File: config.mk
export PLATFORM = ihp-sg13g2
export DESIGN_NAME = snapshot_capture_ctrl
export DESIGN_NICKNAME = d
export VERILOG_FILES = /design/src/rtl/snapshot_capture_ctrl.sv
export SDC_FILE = /design/constraint.sdc
export NUM_CORES = 1
export LEC_CHECK = 0
export ABC_AREA = 1
export CORE_UTILIZATION = 57
export CTS_BUF_LIST = sg13g2_buf_4 sg13g2_buf_8
export DETAILED_ROUTE_END_ITERATION = 12
export DONT_BUFFER_PORTS = 1
export GPL_ROUTABILITY_DRIVEN = 0
export PLACE_DENSITY = 0.77
export SLEW_MARGIN = 10
export SYNTH_ARGS = -nofsm -noshare
export SYNTH_HDL_FRONTEND = slang
export SYNTH_SLANG_ARGS = --single-unit
File: constraint.sdc
create_clock -name user_clk -period 2.5 [get_ports user_clk]
set_input_delay 0.25 -clock user_clk [delete_from_list [all_inputs] [get_ports user_clk]]
set_output_delay 0.25 -clock user_clk [all_outputs]
set_load 0.02 [all_outputs]
File: src/rtl/snapshot_capture_ctrl.sv
`default_nettype none
// ============================================================================
// Module   : snapshot_capture_ctrl
// Brief    : Software-armed snapshot capture into a BRAM write port.
// Revision : 1.0 - initial release
// ============================================================================
module snapshot_capture_ctrl #(
    parameter int DATA_W = 64,
    parameter int ADDR_W = 10
) (
    input  logic              user_clk,
    input  logic              user_rst,
    input  logic [31:0]       ctrl,
    input  logic [DATA_W-1:0] din,
    input  logic              din_valid,
    input  logic              trig_in,
    output logic [ADDR_W-1:0] bram_addr,
    output logic [DATA_W-1:0] bram_data,
    output logic              bram_we,
    output logic [31:0]       status
);

    localparam logic [1:0] S_IDLE    = 2'd0;
    localparam logic [1:0] S_ARMED   = 2'd1;
    localparam logic [1:0] S_CAPTURE = 2'd2;
    localparam logic [1:0] S_DONE    = 2'd3;

    localparam logic [ADDR_W:0] C_LAST = {1'b0, {ADDR_W{1'b1}}};

    logic [1:0]        r_state;
    logic [31:0]       r_ctrl_q;
    logic [ADDR_W:0]   r_count;
    logic              r_done;
    logic              r_we;
    logic [ADDR_W-1:0] r_addr;
    logic [DATA_W-1:0] r_data;
    logic [31:0]       r_status;

    logic w_arm_edge;
    logic w_trig_hit;
    logic w_capture;
    logic w_write;
    logic w_abort;
    logic w_busy;
    logic [31:0] w_status;
    logic w_unused_ctrl;

    assign w_arm_edge    = ctrl[0] & ~r_ctrl_q[0];
    assign w_abort       = ctrl[3];
    assign w_trig_hit    = ctrl[1] | trig_in;
    assign w_capture     = (r_state == S_CAPTURE) || ((r_state == S_ARMED) && w_trig_hit);
    assign w_write       = w_capture && (!ctrl[2] || din_valid);
    assign w_busy        = (r_state == S_ARMED) || (r_state == S_CAPTURE);
    assign w_unused_ctrl = ^{ctrl[31:4], r_ctrl_q[31:1]};

    always_comb begin
        w_status             = '0;
        w_status[31]         = r_done;
        w_status[30]         = w_busy;
        w_status[ADDR_W:0]   = r_count;
    end

    always_ff @(posedge user_clk) begin
        if (user_rst) begin
            r_state  <= S_IDLE;
            r_ctrl_q <= '0;
            r_count  <= '0;
            r_done   <= 1'b0;
            r_we     <= 1'b0;
            r_addr   <= '0;
            r_data   <= '0;
            r_status <= '0;
        end else begin
            r_ctrl_q <= ctrl;
            r_we     <= 1'b0;
            r_status <= w_status;
            // Abort dominates arm edges and triggers; the count is kept for software.
            if (w_abort) begin
                r_state <= S_IDLE;
                r_done  <= 1'b0;
            end else begin
                case (r_state)
                    S_IDLE, S_DONE: begin
                        if (w_arm_edge) begin
                            r_state <= S_ARMED;
                            r_done  <= 1'b0;
                            r_count <= '0;
                        end
                    end
                    S_ARMED, S_CAPTURE: begin
                        if (w_capture) begin
                            r_state <= S_CAPTURE;
                        end
                        if (w_write) begin
                            r_we    <= 1'b1;
                            r_addr  <= r_count[ADDR_W-1:0];
                            r_data  <= din;
                            r_count <= r_count + 1'b1;
                            if (r_count == C_LAST) begin
                                r_state <= S_DONE;
                                r_done  <= 1'b1;
                            end
                        end
                    end
                    default: r_state <= S_IDLE;
                endcase
            end
        end
    end

    assign bram_we   = r_we;
    assign bram_addr = r_addr;
    assign bram_data = r_data;
    assign status    = r_status;

endmodule
`default_nettype wire

==> Word-level counts from Yosys, hierarchy flattened <==
Cells that the tools add are included.
{ "op_classes": {"add_sub_neg": 1, "eq_ne": 7, "n_mux": 13, "bitwise": 5, "n_reduce_logical": 14} }
{ "op_table": {"columns": ["op", "n"], "rows": [
  ["$mux W11", 2],
  ["$pmux W11 S2", 1],
  ["$add A11 B1 Y11 const B", 1],
  ["$eq A11 B10 Y1 const B", 1],
  ["$reduce_and A3 Y1", 3],
  ["$mux W2", 4],
  ["$ne A2 B2 Y1 const B", 3],
  ["$reduce_or A2 Y1", 3],
  ["$eq A2 B2 Y1 const B", 2],
  ["$mux W1", 4],
  ["$pmux W2 S2", 1],
  ["$logic_or A1 B1 Y1", 3],
  ["$not A1 Y1", 3],
  ["$reduce_or A3 Y1", 1],
  ["$eq A2 B1 Y1 const B", 1],
  ["$logic_and A1 B1 Y1", 2],
  ["$logic_not A2 Y1", 1],
  ["$pmux W1 S2", 1],
  ["$and A1 B1 Y1", 1],
  ["$logic_not A1 Y1", 1],
  ["$or A1 B1 Y1", 1]
]} }
{ "totals": {"reg_bits": 122, "in_bits": 100, "out_inout_bits": 107} }

==> Logic depth before layout (Yosys ltp) <==
Gate-level depths: netlist of the first run.
{ "logic_depth": {"word_depth": 7, "ltp_mapped": 10} }

==> Worst setup path before layout of the first run <==
OpenSTA, ideal clock, no wires.
{ "synth_path": {"path_kind": "flip-flop to flip-flop", "start": "register r_state[0]", "end": "register r_addr[7], in the netlist bram_addr[7]", "setup_ps": 123, "arrival_ps": 964, "required_ps": 2377, "setup_slack_ps": 1412, "stages_incl_launch_ff": 11, "path_buffers": 2, "period_less_slack_ps": 1088, "path_cell_list": "dfrbpq_1 > xnor2_1 > inv_2 > nand2_2 > nor2b_2 > nand2_1 > buf_4 > inv_4 > buf_4 > o21ai_1 > a21oi_1"} }
{ "synth_between": {"elab_chain_len": 5, "word_cells_on_any_way": 7} }
{ "synth_rtl": {"columns": ["item", "line", "source"], "rows": [
  ["from (decl)", "30", "logic [1:0] r_state;"],
  ["from (signal assigned)", "65", "r_state <= S_IDLE;"],
  ["from (signal assigned)", "79", "r_state <= S_IDLE;"],
  ["from (signal assigned)", "85", "r_state <= S_ARMED;"],
  ["$eq A2 B1 Y1", "51, 82", null],
  ["$logic_and A1 B1 Y1", "51", "assign w_capture = (r_state == S_CAPTURE) || ((r_state == S_ARMED) && w_trig_hit);"],
  ["$logic_or A1 B1 Y1", "51", null],
  ["$logic_and A1 B1 Y1", "52", "assign w_write = w_capture && (!ctrl[2] || din_valid);"],
  ["$reduce_and A3 Y1 (no line) (*)", null, null],
  ["to (signal assigned)", "96", "r_addr <= r_count[ADDR_W-1:0];"],
  ["to (decl)", "35", "logic [ADDR_W-1:0] r_addr;"]
]} }
Mark *: on every way between the ends. The rest lies on a longest branch, timed or not.
A chain may end at the register's enable or synchronous reset.

==> Worst setup path after layout of the first run <==
{ "layout_path": {"start": "register r_state[0]", "end": "register r_data[16], in the netlist bram_data[16]"} }
{ "layout_between": {"elab_chain_len": 5, "word_cells_on_any_way": 7} }
{ "layout_rtl": {"columns": ["item", "line", "source"], "rows": [
  ["$eq A2 B1 Y1", "51, 82", null],
  ["$logic_and A1 B1 Y1", "51", null],
  ["$logic_or A1 B1 Y1", "51", null],
  ["$logic_and A1 B1 Y1", "52", null],
  ["$reduce_and A3 Y1 (no line) (*)", null, null],
  ["to (signal assigned)", "97", "r_data <= din;"],
  ["to (decl)", "36", "logic [DATA_W-1:0] r_data;"]
]} }
Marked as above.

==> results.cfg, run 1 <==
[timing]
hold_viol_final = 0
final_max_slew_viol_count = 0
fmax_ghz = 0.548
hold_slack_ns = 0.0553
grt_setup_unrepaired = false
setup_viol = 0
fin_crit_ns = 1.82
tightest_slew_ns = 0.368
relSlewSlack_pct = 85.3
period_share_pct = 72.9
drv_fanout = 1
finalSetupTns_ns = 0
clock-skew-final_ns = 0.00296

[drt]
post-route-drc-count = 0
viasPerCell = 5.21
postRouteAntennaNets = 0
first_pass_iters = 4
initialDrtViolationCount = 115
detail_route.wl_per_cell_um = 24.7
vias = 3192
drt-total-wl_mm = 15.2

[worst_setup_path]
crit_arrival_ns = 2.02
crit_path_max_fanout = 8
end_kind = register
critPathKind = reg2reg
required_ns = 2.70
crit_path_start_kind = register

[grt]
grt.overflow.total = 0
grt_use_total_pct = 8.64
grt_pass1_vias = 3179
antenna_found_initial = 0
grt_max_degree = 17
grt_pass1_wl_mm = 22.8

[floorplan]
die-area_um2 = 23800
die_width_um = 154
n_tap_cell = 0
core-area_um2 = 13900
io_pins = 207
num_rows = 31
start_util_pct = 58.3
die_h_um = 154

[hold_path]
hp-class = in2reg

[clocking]
cts_tree = done
cts.sinks = 103
hold_buffers = 1
ctsRootBufferMaster = buf_4
cts_setup_buffers = 0
insertion_delay_ns = 0.33
cts-buffers-inserted = 17
cts_resized = 0
path_clk_slew_ns = 0.04
htree_levels = 4
cts_buffer_depth = 2

[cells_and_area]
area_delta_synth_final_pct = 14.4
fin_nets = 706
final_util_pct = 66.7
insertedDiodeCount = 0
final_cell_mix = dfrbpq_1, tiehi, inv_1, a21oi_1, o21ai_1
stdcell_count = 613
drive_gt1_share_pct = 4.40
num-fill-cells = 660

[synthesis]
ys_ff_latch = 103
synth.area.top_cells = dfrbpq_1, a21oi_1, o21ai_1, inv_1, buf_4
synthCells = 470
syn-cell-area_um2 = 8100
postSynthAreaPerCell_um2 = 17.2
synth_top_cell_area_share_pct = 62.3
seq_area_frac_synth_pct = 62.3
yosysTopAreaCell = dfrbpq_1
yosys_warnings = 1
yosys.cell_types.count = 25

[placed_design]
portBuffers = 0
place_inst = 582
place_hpwl_mm = 12.3

[power]
power.leakage_uw = 0.334
cellPowerDensity_nw_per_um2 = 366
ir_drop_uv = 3840

[outcome]
status = finished, violations left
failed_checks = fanout limit

[job]
maxCapViolCount = 0
==> sequential cells by signal, indices dropped and copies added (netlist names) <==
register and cells:
bram_data 64, status 13, r_count 11, bram_addr 10, r_state 2, bram_we 1
r_ctrl_q 1, r_done 1
==> cell families after synthesis <==
| logic type | share of synthesized area, % |
|---|---|
| XOR/XNOR | 0.179 |
| other | 0.179 |
| flip-flops | 62.3 |
| AND/OR/NAND/NOR | 5.91 |
| buffers and inverters | 12.1 |
| AO/OA/AOI/OAI | 19.4 |
==> per-stage QoR <==
step	total power, uW	setup slack, ns	instance area (um2)
2_1_floorplan	2500	1.41	8970
3_3_place_gp	2520	0.783	8760
3_5_place_dp	2530	0.668	8760
4_1_cts	3410	0.658	9220
5_1_grt	3500	0.469	9270
6_report	3390	0.677	9270
==> cell type report <==
class	instances	area, um2	area share, %
inverters	88	494	5.32
clock inverters	9	49.0	0.529
multi-input cells	231	2060	22.3
clock buffers	17	392	4.23
flip-flops and latches	103	5050	54.4
tie cells	122	885	9.55
repair buffers	43	339	3.66
==> power by group <==
| part | total [uW] | switching, uW | internal (uW) |
|---|---|---|---|
| sequential | 2370 | 59.5 | 2310 |
| clock | 877 | 384 | 493 |
| combinational | 145 | 105 | 40.0 |
| total | 3390 | 548 | 2840 |
==> critical path, cell delays in order (launching register included) <==
cell and delay (ns):
dfrbpq_1 0.21, xnor2_1 0.21, inv_2 0.13, nand2_2 0.09, nor2b_2 0.07, nand2_1 0.32, buf_1 0.21, buf_1 0.17
buf_1 0.11, o21ai_1 0.10, a21oi_1 0.06
==> metal layers <==
layer / global-route usage [%] / share of wire (%) / routed length [um] / vias to the layer above
Metal5: 0 / 0 / 0 / -
Metal4: 0 / 1.2 / 178 / 0
Metal3: 13.4 / 44 / 6660 / 41
Metal2: 22.1 / 55 / 8310 / 1425
Metal1: - / - / - / 1726
==> final timing paths <==
kind               from            end  slack (ns)  depth (start not counted)
min            user_rst     r_state[1]        0.06                          3
max reg2reg  r_state[0]  bram_data[16]        0.68                         10
max          r_state[0]  bram_data[16]        0.68                         10
min reg2reg      r_done     status[31]        0.27                          2
==> cell usage after synthesis <==
master      n
nor3_1      1
inv_2       2
nand2_1    10
nor2b_2     1
a21oi_1    93
nand2_2     2
nor2_1     28
nand4_1     2
buf_1      27
nor2_2      1
and3_1      1
o21ai_1    80
xnor2_1     1
inv_1      84
tiehi       1
buf_4      15
buf_16      1
buf_2       3
inv_4       2
nor2b_1     3
nor3_2      2
nand2b_1    4
tielo       1
dfrbpq_1  103
nand3_1     2
No activity file was read; power rests on OpenSTA's default activity.
==> run 2, diff against run 1 <==
--- a/config.mk
+++ b/config.mk
@@ -5,7 +5,7 @@
 export SDC_FILE = /design/constraint.sdc
 export NUM_CORES = 1
 export LEC_CHECK = 0
-export ABC_AREA = 1
+export ABC_AREA = 0
 export CORE_UTILIZATION = 57
 export CTS_BUF_LIST = sg13g2_buf_4 sg13g2_buf_8
 export DETAILED_ROUTE_END_ITERATION = 12
==> constraint.sdc (replaced) <==
create_clock -name user_clk -period 1.85 [get_ports user_clk]
set_input_delay 0.185 -clock user_clk [delete_from_list [all_inputs] [get_ports user_clk]]
set_output_delay 0.185 -clock user_clk [all_outputs]
set_load 0.02 [all_outputs]
==> results.cfg, run 2 <==
[power]
p_total_uw = 4510
cellPowerDensity_nw_per_um2 = 429
ir_drop_uv = 8190
power.leakage_uw = 0.281

[drt]
routed-wl-metal4_um = 546
viasPerCell = 5.40
wl_metal2_mm = 10.0
initialDrtViolationCount = 170
postRouteAntennaNets = 0
drt-total-wl_mm = 18.0
first_pass_iters = 4
vias = 3694
detail_route.wl_per_cell_um = 26.3
post-route-drc-count = 0
wl_metal3_mm = 7.41

[synthesis]
ys_dominant_reg_cell = dfrbpq_1
synth_compound_area_share_pct = 11.3
ys_ff_latch = 103
synthCells = 471
yosys.cell_types.count = 31
yosysTopAreaCell = dfrbpq_1
synth_xor_area_share_pct = 0.178
synth_common_cells = nand2_1, dfrbpq_1, a21oi_1
synth_most_common_cell = nand2_1
seq_area_frac_synth_pct = 62.0
synth_mux_area_share_pct = 0.446
synth_comb_area_leader = simple AND/OR/NAND/NOR gates
synth.area.top_cells = dfrbpq_1, nand2_1, a21oi_1, buf_1, o21ai_1
yosys_warnings = 1
synth-simple-area-share_pct = 20.2
synth_top_cell_area_share_pct = 62.0
syn-cell-area_um2 = 8140
postSynthAreaPerCell_um2 = 17.3

[floorplan]
die-area_um2 = 23900
core-area_um2 = 13900
die_h_um = 155
n_tap_cell = 0
start_util_pct = 58.4
die_width_um = 155
num_rows = 31
io_pins = 207

[timing]
hold_slack_ns = 0.0386
hold_viol_final = 0
fmax_ghz = 0.593
tightest_slew_ns = 0.286
setup_viol = 0
fin_crit_ns = 1.69
drv_fanout = 1
finalSetupTns_ns = 0
final_max_slew_viol_count = 0
grt_setup_unrepaired = false
clock-skew-final_ns = 0.00330
period_share_pct = 91.2
relSlewSlack_pct = 88.6

[clocking]
path_clk_slew_ns = 0.04
cts-buffers-inserted = 17
insertion_delay_ns = 0.33
ctsRootBufferMaster = buf_4
cts.sinks = 103
cts_tree = done
htree_levels = 4
cts_buffer_depth = 2

[placed_design]
portBuffers = 0
place_hpwl_mm = 11.8
place_inst = 573

[grt]
grt_pass1_vias = 3570
grt_pass1_wl_mm = 26.6
grt_use_total_pct = 9.99
grt_max_degree = 82
grt.overflow.total = 0
antenna_found_initial = 0

[worst_setup_path]
crit_path_max_fanout = 8
rrSetupSlack_ns = 0.16
crit_path_start_kind = register
required_ns = 2.07
r2r_end = bram_data[42]
rr_worst_depth = 8
crit_arrival_ns = 1.91
r2r_start = r_state[0]
critPathKind = reg2reg
end_kind = register

[cells_and_area]
final_common_cell = nand2_1
largest_reg_flops = 64
stdcell_count = 684
area_delta_synth_final_pct = 29.0
insertedDiodeCount = 0
drive_gt1_share_pct = 4.24
fin_nets = 777
final_cell_mix = nand2_1, dfrbpq_1, tiehi, a21oi_1, dlygate4sd3_1

[job]
maxCapViolCount = 0

[hold_path]
hold-path-endpoint = r_done
hp-class = in2reg
hold_depth = 2
worstHoldStart = user_rst

[outcome]
failed_checks = fanout limit
status = finished, violations left
-- run 2: changes by cell type after synthesis, moves of 4 or more --
| cell | change |
|---|---|
| nand2_1 | +147 |
| inv_1 | -79 |
| o21ai_1 | -67 |
| buf_4 | -14 |
| nor2_1 | -13 |
| a21oi_1 | -12 |
| buf_2 | +9 |
| nor2b_1 | +9 |
| nand3_1 | +6 |
| buf_8 | +4 |
-- run 2: worst max path at each step --
stage	startpoint	endpoint	slack (ns)	depth (start not counted)
floorplan	r_state[0]	r_count[10]	0.82	8
global placement	r_state[0]	bram_data[32]	0.47	8
detailed placement	r_state[0]	bram_data[32]	0.43	8
CTS	user_rst	r_count[4]	0.02	4
global route	r_state[0]	bram_data[42]	0.05	8
finish	r_state[0]	bram_data[42]	0.16	8
-- run 2: logic make-up after synthesis --
logic type,count (synthesis)
simple gates,212
flops,103
compound gates,99
buf+inv,52
mux,2
other cells,2
xor+xnor,1
-- run 2: worst max-delay path, stage by stage (launching register included) --
cell and delay [ns]:
dfrbpq_1 0.23, nor2b_2 0.16, a21o_2 0.16, nand2_2 0.15, buf_2 0.18, buf_1 0.16, nand2_1 0.07, a21oi_1 0.08
dlygate4sd3_1 0.39
-- run 2: per-stage QoR --
stage                     area [um2]  util (%)  setup WS [ns]
after global placement          8800      63.1          0.466
after global routing           10500      75.3         0.0480
after detailed placement        8800      63.1          0.429
final                          10500      75.3          0.163
after CTS                      10400      74.5         0.0193
after floorplan                 9010         -          0.821
-- run 2: repair_timing --
action                                  CTS  global route
endpoints found under the setup margin    0             4
hold buffers                             71             0
setup buffers                             0             0
hold endpoints to repair                 90             0
gates resized for setup                   0             2
-- run 2: report_power, final --
group          internal, uW  switching, uW  total [uW]
Combinational           105            125         230
Clock                   667            531        1200
Sequential             3050           30.1        3080
Total                  3820            686        4510
-- run 2: layout make-up --
| cell class | instances | area, um2 |
|---|---|---|
| Sequential cell | 103 | 5050 |
| Fill cell | 582 | 3440 |
| Multi-Input combinational cell | 314 | 2630 |
| Timing Repair Buffer | 114 | 1480 |
| Tie cell | 122 | 885 |
| Clock buffer | 17 | 392 |
| Clock inverter | 9 | 49.0 |
| Inverter | 5 | 27.2 |
-- run 2: metal layers --
| metal | vias up | GRT usage, % | part of all wire, % |
|---|---|---|---|
| Metal2 | 1712 | 27.8 | 56 |
| Metal3 | 78 | 13.9 | 41 |
| Metal4 | 0 | 0 | 3.0 |
| Metal5 | - | 0 | 0 |
| Metal1 | 1904 | - | - |
==> run 3, diff against run 2 <==
--- a/config.mk
+++ b/config.mk
@@ -6,12 +6,15 @@
 export NUM_CORES = 1
 export LEC_CHECK = 0
 export ABC_AREA = 0
+export CORE_MARGIN = 20
 export CORE_UTILIZATION = 57
 export CTS_BUF_LIST = sg13g2_buf_4 sg13g2_buf_8
 export DETAILED_ROUTE_END_ITERATION = 12
 export DONT_BUFFER_PORTS = 1
 export GPL_ROUTABILITY_DRIVEN = 0
 export PLACE_DENSITY = 0.77
+export REMOVE_ABC_BUFFERS = 1
+export SKIP_LAST_GASP = 1
 export SLEW_MARGIN = 10
 export SYNTH_ARGS = -nofsm -noshare
 export SYNTH_HDL_FRONTEND = slang
==> results.cfg, run 3 (synthesis gave the netlist of run 2 again) <==
[worst_setup_path]
crit_arrival_ns = 1.98
crit_path_max_fanout = 8
crit_path_frequent_cell = buf_2
critPathKind = reg2reg
required_ns = 2.06
path_cells = nor2b_2 -> a21o_2 -> and2_2 -> buf_2 -> buf_2 -> nand2_1 -> a21oi_1 -> dlygate4sd3_1
critPathBufInv = 3
cp_top_family = buffers and inverters
crit_path_start_kind = register
end_kind = register
cpPeakStageDelay_ns = 0.39
slowest_stage = dlygate4sd3_1

[drt]
drt-total-wl_mm = 20.2
postRouteAntennaNets = 0
initialDrtViolationCount = 226
detail_route.wl_per_cell_um = 29.6
viasPerCell = 5.69
first_pass_iters = 4
post-route-drc-count = 0
vias = 3882

[clocking]
insertion_delay_ns = 0.33
path_clk_slew_ns = 0.04
cts_setup_buffers = 0
cts.sinks = 103
ctsRootBufferMaster = buf_4
cts-buffers-inserted = 17
htree_levels = 4
cts_tree = done
cts_buffer_depth = 2

[floorplan]
die_h_um = 160
io_pins = 207
start_util_pct = 60.3
core-area_um2 = 13500
n_tap_cell = 0
die_width_um = 160
num_rows = 30
die-area_um2 = 25400

[cells_and_area]
final_cell_mix = nand2_1, dfrbpq_1, tiehi, a21oi_1, dlygate4sd3_1
insertedDiodeCount = 0
fin_nets = 775
area_delta_synth_final_pct = 28.9
drive_gt1_share_pct = 4.11
final_common_cell = nand2_1
final_area_um2 = 10500
largest_reg_flops = 64

[outcome]
status = finished, violations left
failed_checks = fanout limit

[timing]
drv_fanout = 1
tightest_slew_ns = 0.274
clock-skew-final_ns = 0.00494
fin_crit_ns = 1.77
fin_ws_ns = 0.0821
hold_viol_final = 0
relSlewSlack_pct = 89.1
setup_viol = 0
period_share_pct = 95.6
fmax_ghz = 0.566
final_max_slew_viol_count = 0
grt_setup_unrepaired = true

[power]
cellPowerDensity_nw_per_um2 = 432
p_total_uw = 4540
power.leakage_uw = 0.257
ir_drop_uv = 8600

[grt]
grt.overflow.total = 0
grt_use_total_pct = 10.2
grt_pass1_vias = 3676
grt_pass1_wl_mm = 28.6
grt_max_degree = 85
antenna_found_initial = 0

[placed_design]
dpl_cell_area_um2 = 8790
pre_cts_ws_ns = 0.371
place_hpwl_mm = 12.9
portBuffers = 0

[job]
maxCapViolCount = 0

[hold_path]
hp-class = in2reg
==> run 3: stage by stage <==
| step | instances | hold WS [ns] | util [%] | setup TNS (ns) |
|---|---|---|---|---|
| 6_report | 682 | 0.0295 | 77.7 | 0 |
| 5_1_grt | 682 | 0.0139 | 77.7 | -0.00446 |
| 4_1_cts | 666 | 0.00648 | 76.7 | 0 |
| 3_5_place_dp | 571 | 0.273 | 65.1 | 0 |
| 3_3_place_gp | 571 | 0.272 | 65.1 | 0 |
| 2_1_floorplan | 544 | 0.238 | - | 0 |
==> run 3: worst register-to-register path: cells and delay by family (launching register included) <==
kind,cells,stage delay [ns]
flip-flops,1,0.24
buffers and inverters,3,0.72
AO/OA/AOI/OAI,2,0.25
AND/OR/NAND/NOR,3,0.45
==> run 3: path summary, 6_finish.rpt <==
kind / from / endpoint / slack (ns) / depth (start not counted)
max: r_state[0] / bram_data[26] / 0.08 / 8
min: user_rst / r_count[10] / 0.03 / 3
max reg2reg: r_state[0] / bram_data[26] / 0.08 / 8
min reg2reg: r_done / status[31] / 0.28 / 2
==> run 3: metal layers <==
metal	GRT usage [%]	vias to the layer above	wire length, um
Metal1	-	1903	-
Metal4	0.408	2	817
Metal3	15.0	143	8490
Metal5	0	-	18
Metal2	26.8	1834	10900
==> run 3: cell type report <==
class                   count  area [um2]
fillers                   529        3000
clock buffers              17         392
repair buffers            112        1470
multi-input cells         314        2630
tie cells                 122         885
clock inverters             9        49.0
flip-flops and latches    103        5050
inverters                   5        27.2
==> run 3: repair_timing <==
| action | CTS | global route |
|---|---|---|
| hold buffers | 69 | 1 |
| gates resized for setup | 0 | 4 |
| hold endpoints to repair | 90 | 1 |
| endpoints found under the setup margin | 0 | 3 |
==> run 3: where the power goes <==
group | internal, uW | switching [uW] | total, uW
logic | 108 | 133 | 241
registers | 3050 | 31.8 | 3080
clock network | 667 | 547 | 1210
total | 3820 | 712 | 4540
